**src/rtl/merge_writebuffer.sv**
```systemverilog
// merge_writebuffer
// ------------------------------------------------------------------------------
// Write-combining store buffer between the cache and main memory.
//   * Up to DEPTH pending word writes, drained in order to memory, one per
//     accepted handshake (memen & memdone).
//   * A byte-enabled write whose address matches a queued entry that is not the
//     head (the head is always in flight) is merged into that entry (MERGE=1).
//   * Combinational snoop port returns the youngest buffered value per byte.
//   * flush blocks new writes while the buffer drains.
//
// Ports
//   clk          clock, rising edge
//   reset        asynchronous active-low reset
//   adr/data/byteen/en   write request from the cache side
//   done         write accepted this cycle (combinational)
//   memadr/memdata/membyteen/memen   head entry towards memory
//   memdone      memory accepted the head entry
//   snoopadr     lookup address; snoophit/snoopdata/snoopbyteen results
//   flush        hold off new writes until empty
//   empty/count  occupancy
// ------------------------------------------------------------------------------
module merge_writebuffer #(
  parameter int DEPTH = 4,
  parameter int AW    = 30,
  parameter int DW    = 32,
  parameter int MERGE = 1,
  localparam int BW   = DW / 8,
  localparam int PW   = $clog2(DEPTH),
  localparam int CW   = $clog2(DEPTH + 1)
) (
  input  logic          clk,
  input  logic          reset,
  input  logic [AW-1:0] adr,
  input  logic [DW-1:0] data,
  input  logic [BW-1:0] byteen,
  input  logic          en,
  output logic          done,
  output logic [AW-1:0] memadr,
  output logic [DW-1:0] memdata,
  output logic [BW-1:0] membyteen,
  output logic          memen,
  input  logic          memdone,
  input  logic [AW-1:0] snoopadr,
  output logic          snoophit,
  output logic [DW-1:0] snoopdata,
  output logic [BW-1:0] snoopbyteen,
  input  logic          flush,
  output logic          empty,
  output logic [CW-1:0] count
);

  // Control state (reset) and payload storage (no reset: always qualified by valid).
  logic [DEPTH-1:0] valid_q, valid_d;
  logic [AW-1:0]    adr_q  [DEPTH];
  logic [AW-1:0]    adr_d  [DEPTH];
  logic [DW-1:0]    data_q [DEPTH];
  logic [DW-1:0]    data_d [DEPTH];
  logic [BW-1:0]    be_q   [DEPTH];
  logic [BW-1:0]    be_d   [DEPTH];
  logic [PW-1:0]    head_q, head_d, tail_q, tail_d;
  logic [CW-1:0]    count_q, count_d;

  logic             busy;
  logic [DEPTH-1:0] tgt_vec;
  logic             tgt_hit;
  logic [PW-1:0]    tgt_idx;
  logic             wr_nz, push, pop, merge_wr;
  logic [PW-1:0]    snp_idx;

  assign busy = (count_q != '0);

  // Merge candidates: valid, address match, and not the head (head is in flight).
  // The merge rule guarantees at most one entry per address outside the head.
  for (genvar gi = 0; gi < DEPTH; gi++) begin : g_tgt
    assign tgt_vec[gi] = (MERGE != 0) && valid_q[gi] && (head_q != PW'(gi)) &&
                         (adr_q[gi] == adr);
  end

  always_comb begin
    tgt_idx = '0;
    for (int i = 0; i < DEPTH; i++) begin
      if (tgt_vec[i]) tgt_idx = PW'(i);
    end
  end

  assign tgt_hit  = |tgt_vec;
  assign wr_nz    = |byteen;
  // done is independent of memdone: a full buffer refuses even if a pop happens now.
  assign done     = en & reset & ~flush & (~wr_nz | tgt_hit | (count_q < CW'(DEPTH)));
  assign push     = done & wr_nz & ~tgt_hit;
  assign merge_wr = done & wr_nz & tgt_hit;
  assign pop      = busy & memdone;

  always_comb begin
    valid_d = valid_q;
    adr_d   = adr_q;
    data_d  = data_q;
    be_d    = be_q;
    if (push) begin
      valid_d[tail_q] = 1'b1;
      adr_d[tail_q]   = adr;
      data_d[tail_q]  = data;
      be_d[tail_q]    = byteen;
    end
    if (merge_wr) begin
      for (int b = 0; b < BW; b++) begin
        if (byteen[b]) data_d[tgt_idx][8*b +: 8] = data[8*b +: 8];
      end
      be_d[tgt_idx] = be_q[tgt_idx] | byteen;
    end
    if (pop) valid_d[head_q] = 1'b0;
    head_d  = pop  ? head_q + 1'b1 : head_q;
    tail_d  = push ? tail_q + 1'b1 : tail_q;
    count_d = count_q + CW'(push) - CW'(pop);
  end

  always_ff @(posedge clk or negedge reset) begin
    if (!reset) begin
      valid_q <= '0;
      head_q  <= '0;
      tail_q  <= '0;
      count_q <= '0;
    end else begin
      valid_q <= valid_d;
      head_q  <= head_d;
      tail_q  <= tail_d;
      count_q <= count_d;
    end
  end

  always_ff @(posedge clk) begin
    adr_q  <= adr_d;
    data_q <= data_d;
    be_q   <= be_d;
  end

  // Walk entries oldest to youngest so later matches overwrite earlier bytes.
  always_comb begin
    snoopdata   = '0;
    snoopbyteen = '0;
    snp_idx     = '0;
    for (int i = 0; i < DEPTH; i++) begin
      snp_idx = head_q + PW'(i);
      if (valid_q[snp_idx] && (adr_q[snp_idx] == snoopadr)) begin
        for (int b = 0; b < BW; b++) begin
          if (be_q[snp_idx][b]) snoopdata[8*b +: 8] = data_q[snp_idx][8*b +: 8];
        end
        snoopbyteen = snoopbyteen | be_q[snp_idx];
      end
    end
  end

  assign snoophit  = |snoopbyteen;
  assign memen     = busy;
  assign memadr    = busy ? adr_q[head_q]  : '0;
  assign memdata   = busy ? data_q[head_q] : '0;
  assign membyteen = busy ? be_q[head_q]   : '0;
  assign empty     = ~busy;
  assign count     = count_q;

endmodule

```
**config.mk**
```make
export PLATFORM = asap7
export DESIGN_NAME = merge_writebuffer
export DESIGN_NICKNAME = d
export VERILOG_FILES = /design/src/rtl/merge_writebuffer.sv
export SDC_FILE = /design/constraint.sdc
export NUM_CORES = 1
export LEC_CHECK = 0
export ABC_AREA = 1
export BUFFER_PORTS_ARGS = -buffer_cell BUFx3_ASAP7_75t_R
export CAP_MARGIN = 20
export CORE_UTILIZATION = 34
export CORNER = BC
export DETAILED_ROUTE_END_ITERATION = 12
export GPL_TIMING_DRIVEN = 0
export PLACE_DENSITY_LB_ADDON = 0.12
export SYNTH_ARGS = -nofsm -noshare
export SYNTH_HDL_FRONTEND = slang
export SYNTH_SLANG_ARGS = --single-unit
```
**constraint.sdc**
```tcl
# times in ps, capacitances in fF
create_clock -name clk -period 372 [get_ports clk]
set_input_delay 18.6 -clock clk [delete_from_list [all_inputs] [get_ports clk]]
set_output_delay 18.6 -clock clk [all_outputs]
set_load 1 [all_outputs]
```
==> flow_summary.toml, run 1 <==
[finish]
final_common_cell = "NAND2x1"
fin_area_um2 = 544
diodes = 0
nets = 4920
fillerInstances = 7373
multi_input_area_um2 = 352
post-route-util_pct = 40.1
fin_cells = 5168
area_growth_pct = 16.9
seq_area_um2 = 81.2
final_cell_mix = "842 x NAND2x1, 810 x NOR2x1, 471 x AO21x1"
drive_above_1_share_pct = 28.8

[routing]
post_drt_wl_per_cell_um = 3.79
routed_wl_um = 19600
num_vias = 40200
viasPerCell = 7.78
drcViolationCount = 0
antenna_left = 0
drt-initial-drc-count = 530
dr.pass1.iters = 6

[synth]
synth_fa_ha_area_share_pct = 0.0721
netlist.area_leader.share_pct = 16.7
yosysSeqAreaShare_pct = 17.4
synth_top_cell_by_area = "NAND2x1"
yosys_warnings = 1
yosysUniqueCellTypes = 40
syn_area_per_cell_um2 = 0.108
yosys_most_used_dff = "DFFHQNx1"
synth_area_leaders = "NAND2x1 17%, DFFHQNx1 17%, NOR2x1 16%"
syn_area_um2 = 465
synth-compound-area-share_pct = 21.2
postSynthCellCount = 4309
synth_seq_cells = 275
synth_comb_area_leader = "simple AND/OR/NAND/NOR gates"
synthSimpleGateAreaFrac_pct = 44.2
async_flop_share_pct = 4.00
synth-xor-area-share_pct = 8.55

[global_route]
overflow = 0
grt_pass1_wl_um = 25600
grt_max_degree = 27
grt_usage_pct = 14.8
grt_pass1_vias = 33900

[sta]
fin_skew_ps = 11.4
finalCriticalPeriod_ps = 464
slew_violations = 0
fin_ws_ps = -92.1
period_share_pct = 125
relSlewSlack_pct = 72.4
hold_viol = 0
whs_ps = 0.298
rsz0062_at_grt = "true"
setup_viol = 168
tightest_slew_ps = 88.5
clock.fmax_mhz = 2150

[worst_setup_path]
crit_type = "flip-flop to output port"
r2r_cells = 22
crit_arrival_ps = 445
cpMostUsedCell = "BUFx12f"
crit_buf_inv = 7
start_kind = "flip-flop"
crit_chain = "BUFx6f -> BUFx12f -> BUFx12f -> BUFx12f -> OAI21x1 -> NAND2x1 -> NAND2x1 -> XOR2x2 -> NOR2x1 -> NAND2x1 -> NOR2x1 -> NAND2x2 -> BUFx6f -> NOR3x2 -> BUFx12f -> NOR3x1 -> NOR2x1 -> OAI21x1 -> BUFx3"
crit_slowest_cell = "DFFASRHQNx1"
required_ps = 353
critical_path.top_delay_family = "buffers and inverters"
cp_num_cells = 19
critical_path.max_stage_delay_ps = 44
cp_max_fo = 8
endpoint_kind = "output port"

[placement]
placed_area_um2 = 489
dp_hpwl_um = 16000
place_ws_ps = -56.0
gp_congestion = 0.666
io_buffers = 157
dp.cells = 4817

[cts]
cts_sinks = 275
cts_buffer_depth = 3
path_clk_slew_ps = 17
cts_tree = "done"
h-tree-depth = 1
cts_made_buffers = 16
clk_latency_ps = 74
clock-root-buffer = "BUFx8"

[status]
violations = "setup timing"
outcome = "complete, but fails checks"

[power_and_ir_drop]
power_density_nw_per_um2 = 31200
ir_drop_uv = 9900
leakage_nw = 380

[floorplan]
ios = 210
core_region_area_um2 = 1360
die_w_um = 39.0
start_util_pct = 34.3
die_h_um = 39.0
row_count = 136
dieArea_um2 = 1520

[worst_hold_path]
min_path_cells = 4
hold_class = "input pin to flip-flop"

[job]
max_cap_violations = 0
what timing repair did:
action,4_1_cts,5_1_grt
gates resized for setup,308,101
cloned,10,7
endpoints found under the hold margin,232,6
setup endpoints to repair,268,338
setup buffers,112,35
hold buffers,156,5
pin swaps,122,90
cells in the mapped netlist, drive strengths merged (13+ instances only):
cell type    n
AND2       142
AND3        75
AND4        37
AO21       495
AOI21      142
BUF        310
DFFHQN     264
INV        329
NAND2      892
NAND3      109
NOR2       831
NOR3        64
OA21        26
OAI21      268
OAI22       13
XNOR2      100
XOR2       148
kinds of logic (layout without fill, tap and decap cells):
| family | after synthesis | in the layout |
|---|---|---|
| AOI/OAI and AO/OA | 965 | 965 |
| xor gates and xnor gates | 248 | 248 |
| adders and majority gates | 2 | 2 |
| buffers and inverters | 639 | 1145 |
| DFF | 275 | 275 |
| other | 1 | 11 |
| and+or+nand+nor | 2179 | 2181 |
state kept, by name, summed over array words and instances (netlist names):
| signal | cells |
|---|---|
| adr_q | 120 |
| be_q | 16 |
| count | 3 |
| data_q | 128 |
| head_q | 2 |
| tail_q | 2 |
| valid_q | 4 |
final timing paths:
| path | start | end | slack [ps] |
|---|---|---|---|
| setup / recovery | head_q[0] | snoopdata[13] | -92 |
| hold / removal | adr[25] | adr_q[25] | 0.3 |
| setup reg to reg | head_q[0] | data_q[111] | -14 |
| hold reg to reg | data_q[47] | data_q[47] | 42 |
| max in group asynchronous | reset | valid_q[2] | 344 |
| min in group asynchronous | reset | count[2] | 7 |
routing by layer:
metal | up-vias | track usage [%] | wire (um)
M1 | 14600 | - | -
M2 | 22800 | 31.7 | 7100
M3 | 2375 | 34.1 | 10400
M4 | 353 | 2.47 | 1450
M5 | 6 | 2.45 | 572
M6 | 2 | 0 | 0
M7 | - | 0 | 8
per-stage QoR:
stage / TNS [ps] / total power [mW]
global placement: -6064 / 14.9
CTS: -2785 / 16.6
global route: -5703 / 17.4
finish: -3868 / 17.0
floorplan: 0 / 12.4
detailed placement: -5983 / 14.9
tightest hold or removal path, stage by stage:
cell and delay (ps):
BUFx2 11, BUFx3 13, BUFx3 20, AO21x1 20
cell type report:
cell class                      count  area share (%)
Multi-Input combinational cell   3396            64.8
Sequential cell                   275            14.9
Timing Repair Buffer              480            8.15
Buffer                            309            6.24
Inverter                          329            2.68
Tap cell                          341            1.83
Clock buffer                       24            1.20
Clock inverter                      3          0.0992
Tie cell                           11          0.0885
power breakdown:
group | internal (mW) | switching, mW | leakage, nW
registers | 2.11 | 0.706 | 41.6
logic | 5.62 | 7.61 | 332
clock network | 0.502 | 0.441 | 6.74
total | 8.23 | 8.75 | 380
No activity file was read; power rests on OpenSTA's default activity.
==> inputs of run 2 (changes only) <==
PLACE_DENSITY_LB_ADDON = default   (was 0.12)
SKIP_CTS_REPAIR_TIMING = 1   (was default)
==> run 2 against run 1 <==
The flow still finishes with violations (setup timing). Clock skew shrank 2.9 ps. Worst hold slack lost 0.087 ps. Core utilization shrank 0.46 points. Final cell count shrank 0.12%. Wire length shrank 11%. Clock-buffer cell count shrank 4. Non-clock buffer count shrank 7. Largest cell class unchanged. Register-to-register slack lost 9.7 ps.
==> flow_summary.toml, run 2 (same netlist as run 1, synthesis figures left out) <==
[sta]
whs_ps = 0.211
setup_viol = 186
relSlewSlack_pct = 73.0
fin_skew_ps = 8.55
rsz0062_at_grt = "true"
hold_viol = 0
finalCriticalPeriod_ps = 461
slew_violations = 0
period_share_pct = 124
fin_ws_ps = -88.6
tightest_slew_ps = 86.3
setup_tns_ps = -4898
clock.fmax_mhz = 2170

[floorplan]
die_w_um = 39.0
die_h_um = 39.0
row_count = 136
dieArea_um2 = 1520
core_region_area_um2 = 1360
ios = 210
start_util_pct = 34.3

[worst_setup_path]
endpoint_kind = "output port"
crit_slowest_cell = "DFFASRHQNx1"
crit_arrival_ps = 442
cpMostUsedCell = "NAND2x1"
critical_path.top_delay_family = "simple AND/OR/NAND/NOR gates"
cp_max_fo = 10
crit_chain = "BUFx6f -> BUFx12f -> BUFx12f -> BUFx12f -> NAND2x1 -> OAI21x1 -> NAND2x1 -> NAND2x1 -> XOR2x2 -> NOR2x1 -> NAND2x1 -> NOR2x1 -> NAND2x2 -> NOR3x2 -> BUFx6f -> BUFx6f -> AO21x1 -> OAI21x1 -> BUFx3"
start_kind = "flip-flop"
crit_buf_inv = 7
critical_path.max_stage_delay_ps = 44
required_ps = 353
crit_type = "flip-flop to output port"

[finish]
largest_reg_flops = 128
top_regs = "data_q (128), adr_q (120), be_q (16)"
diodes = 0
final_cell_mix = "859 x NAND2x1, 814 x NOR2x1, 485 x AO21x1"
fillerInstances = 7040
final_common_cell = "NAND2x1"
nets = 4914
top_register = "data_q"
drive_above_1_share_pct = 27.8
post-route-util_pct = 39.6
area_growth_pct = 15.5

[routing]
drcViolationCount = 0
antenna_left = 0
post_drt_wl_per_cell_um = 3.39
viasPerCell = 7.81
dr.pass1.iters = 7
num_vias = 40300
drt-initial-drc-count = 711
routed_wl_um = 17500

[status]
violations = "setup timing"
outcome = "complete, but fails checks"

[placement]
io_buffers = 157
dp_hpwl_um = 14500
gp_congestion = 0.673

[global_route]
grt_pass1_wl_um = 22700
grt_pass1_vias = 32400
grt_max_degree = 28
overflow = 0
grt_usage_pct = 12.8

[power_and_ir_drop]
ir_drop_uv = 10500
power_mw = 16.4
leakage_nw = 374
power_density_nw_per_um2 = 30500

[cts]
path_clk_slew_ps = 25
cts_sinks = 275
cts_tree = "done"
cts_made_buffers = 15
cts_buffer_depth = 3
h-tree-depth = 1
clk_latency_ps = 70
clock-root-buffer = "BUFx8"

[job]
max_cap_violations = 0

[worst_hold_path]
hold_class = "input pin to flip-flop"
run 2: cell count changes in the layout (fill, tap and decap cells not counted), moves of 9 or more:
| cell | delta |
|---|---|
| AO21x1 | +14 |
| AO21x2 | -14 |
| BUFx12f | -15 |
| BUFx3 | +19 |
| BUFx6f | -9 |
| NAND2x1 | +17 |
| NAND2x2 | -18 |
| NOR3x1 | +12 |
| NOR3x2 | -11 |
run 2: final timing paths:
check / startpoint / to / slack (ps) / cells after the start
worst max-delay path: head_q[0] / snoopdata[20] / -89 / 19
worst min-delay path: adr[27] / adr_q[87] / 0.2 / 4
worst max register to register: head_q[1] / adr_q[83] / -24 / 20
worst min register to register: data_q[39] / data_q[39] / 39 / 1
max in group asynchronous: reset / valid_q[1] / 344 / 6
min in group asynchronous: reset / valid_q[3] / 8 / 6
run 2: tightest hold or removal path, cell delays in order:
cell and delay (ps):
BUFx2 11, BUFx3 14, BUFx3 20, OA21x2 19
run 2: report_power, final:
| part | total [mW] | switching (mW) | internal (mW) |
|---|---|---|---|
| logic | 12.7 | 7.35 | 5.37 |
| registers | 2.76 | 0.656 | 2.10 |
| clock network | 0.918 | 0.440 | 0.477 |
run 2: area by class of cell:
cell class                 instances  area [um2]  share of cell area, %
multi-input combinational       3398         350                   65.1
sequential                       275        81.2                   15.1
timing repair buffer             473        41.6                   7.75
buffer                           309        32.8                   6.11
inverter                         329        14.7                   2.73
tap                              341        9.94                   1.85
clock buffer                      20        6.04                   1.12
clock inverter                     6       0.831                  0.155
tie                               11       0.481                 0.0895
run 2: per-layer routing:
metal	wire length (um)	track usage (%)	part of all wire, %
M4	2030	3.12	12
M7	0	0	0
M2	6090	28.6	35
M5	404	1.99	2.3
M3	8970	27.9	51
M6	9	0	0.051
run 2: per-stage QoR:
stage                     setup slack [ps]  instances  instance area (um2)
after floorplan                       32.6       4319                  466
after global placement               -51.7       4817                  489
after detailed placement             -50.6       4817                  489
after CTS                             -128       4843                  496
after global routing                 -99.7       5162                  537
final                                -88.6       5162                  537
==> inputs of run 3 (changes only) <==
CORE_UTILIZATION = 25   (was 34)
==> run 3 against run 2 <==
The run ends with hold timing, setup timing unresolved. Largest power group unchanged. Setup slack gained 5.7 ps. Critical endpoint is now snoophit. Final cell count shrank 0.33%. Via count is 0.32% higher. Power increased by 0.39%. Highest routed layer is now M7. Clock skew down 0.89 ps.
==> flow_summary.toml, run 3 (same netlist as run 1, synthesis figures left out) <==
[status]
outcome = "complete, but fails checks"
violations = "hold timing, setup timing"

[worst_setup_path]
required_ps = 353
r2r_cells = 19
r2r-start = "head_q[0]"
crit_end = "snoophit"
endpoint_kind = "output port"
cp_max_fo = 10
crit_type = "flip-flop to output port"
regToRegSetupSlack_ps = -14
crit_arrival_ps = 436
startpoint = "head_q[0]"
start_kind = "flip-flop"
reg2reg_to = "data_q[99]"

[placement]
place_ws_ps = -55.3
dp.cells = 4874
io_buffers = 157
gp_congestion = 0.658
dp_hpwl_um = 15100
placed_area_um2 = 491

[sta]
tightest_slew_ps = 96.2
fin_skew_ps = 7.66
hold_viol = 1
rsz0062_at_grt = "true"
finalCriticalPeriod_ps = 455
whs_ps = -2.38
clock.fmax_mhz = 2200
slew_violations = 0
relSlewSlack_pct = 69.9
period_share_pct = 122
setup_viol = 231
fin_ws_ps = -82.9

[floorplan]
die_w_um = 45.1
dieArea_um2 = 2040
die_h_um = 45.1
start_util_pct = 25.1
row_count = 159
core_region_area_um2 = 1850
ios = 210

[job]
max_cap_violations = 0

[routing]
drcViolationCount = 0
viasPerCell = 7.86
post_drt_wl_per_cell_um = 3.49
drt-initial-drc-count = 675
routed_wl_um = 18000
dr.pass1.iters = 4
num_vias = 40400
antenna_left = 0

[global_route]
use_m3_pct = 19.3
grt_use_m2_pct = 22.9
grt_max_degree = 27
grt_pass1_vias = 33100
grt_usage_pct = 9.89
grt_use_m4_pct = 3.65
grt_busiest_layer = "M2"
grt_pass1_wl_um = 23500
overflow = 0

[finish]
top_register = "data_q"
largest_reg_flops = 128
top_regs = "data_q (128), adr_q (120), be_q (16)"
nets = 4841
final_common_cell = "NAND2x1"
fin_area_um2 = 530
drive_above_1_share_pct = 26.6
area_growth_pct = 13.9
diodes = 0
fin_cells = 5145
final_cell_mix = "865 x NAND2x1, 813 x NOR2x1, 477 x AO21x1"

[cts]
path_clk_slew_ps = 20
cts_tree = "done"
cts_made_buffers = 15
clock-root-buffer = "BUFx16f"
h-tree-depth = 1
clk_latency_ps = 63
cts_buffer_depth = 3
cts_sinks = 275

[power_and_ir_drop]
clock_power_share_pct = 6.1
power_density_nw_per_um2 = 31100
leakage_nw = 360
ir_drop_uv = 10600
p_sw_share_pct = 51.5
power_frac_comb_pct = 77.3
p_switching_mw = 8.47
power_frac_seq_pct = 16.6
p_int_mw = 7.99

[worst_hold_path]
hold_start = "data[31]"
hold_class = "input pin to flip-flop"
[run 3: cell types whose count changed in the layout (fill, tap and decap cells not counted), sizes merged]
cell,previous run,this run
BUF,802,732
CKINVDC,1,0
INV,334,332
NAND3,110,109
NOR2,833,834
NOR3,65,64
[run 3: power by group through the flow]
stage	clock network [mW]	logic (mW)	registers (mW)
6_report	0.999	12.7	2.74
2_1_floorplan	0	9.81	2.60
4_1_cts	0.996	12.0	2.74
3_5_place_dp	0	11.9	2.78
5_1_grt	1.03	13.0	2.77
3_3_place_gp	0	11.9	2.78
[run 3: final cells by class]
type / instances / area (um2)
Buffer: 310 / 31.0
Clock buffer: 22 / 7.17
Tie cell: 11 / 0.481
Multi-Input combinational cell: 3397 / 349
Sequential cell: 275 / 81.2
Inverter: 329 / 14.6
Fill cell: 8678 / 1320
Tap cell: 398 / 11.6
Clock inverter: 3 / 0.321
Timing Repair Buffer: 400 / 34.4
[run 3: how the worst min path moves through the flow]
stage                              to  slack, ps  cells past startpoint
after floorplan              count[0]          2                      0
after global placement       count[2]         22                      1
after detailed placement     count[1]         22                      1
after CTS                    count[0]        -50                      1
after global routing      data_q[127]        0.1                      5
final                     data_q[127]         -2                      5
[run 3: worst max-delay path, stage by stage (launching register included)]
cell         delay, ps
DFFASRHQNx1         43
BUFx6f              19
BUFx6f              20
BUFx12f             20
BUFx6f              19
OAI21x1             21
NOR2x1              13
OR3x1               25
NAND2x1             10
NOR2x1              12
NAND2x1             10
NOR2x1              15
NAND2x2             27
NOR3x2              27
BUFx3               21
NOR2x1               9
NAND2x1             12
NOR2x1              10
NAND2x1              7
BUFx3               13
[run 3: layer usage]
| layer | wire length [um] | share of wire [%] |
|---|---|---|
| M7 | 3 | 0.017 |
| M6 | 10 | 0.056 |
| M5 | 523 | 2.9 |
| M4 | 2520 | 14 |
| M3 | 8480 | 47 |
| M2 | 6440 | 36 |
[run 3: metrics by stage]
| step | hold WS [ps] | power (mW) | setup TNS [ps] | utilization (%) |
|---|---|---|---|---|
| detailed placement | 22.4 | 14.7 | -4277 | 26.5 |
| floorplan | 1.70 | 12.4 | 0 | - |
| finish | -2.38 | 16.5 | -3889 | 28.6 |
| global route | 0.0958 | 16.8 | -5545 | 28.6 |
| CTS | -49.7 | 15.7 | -7816 | 26.9 |
| global placement | 22.5 | 14.7 | -4163 | 26.5 |
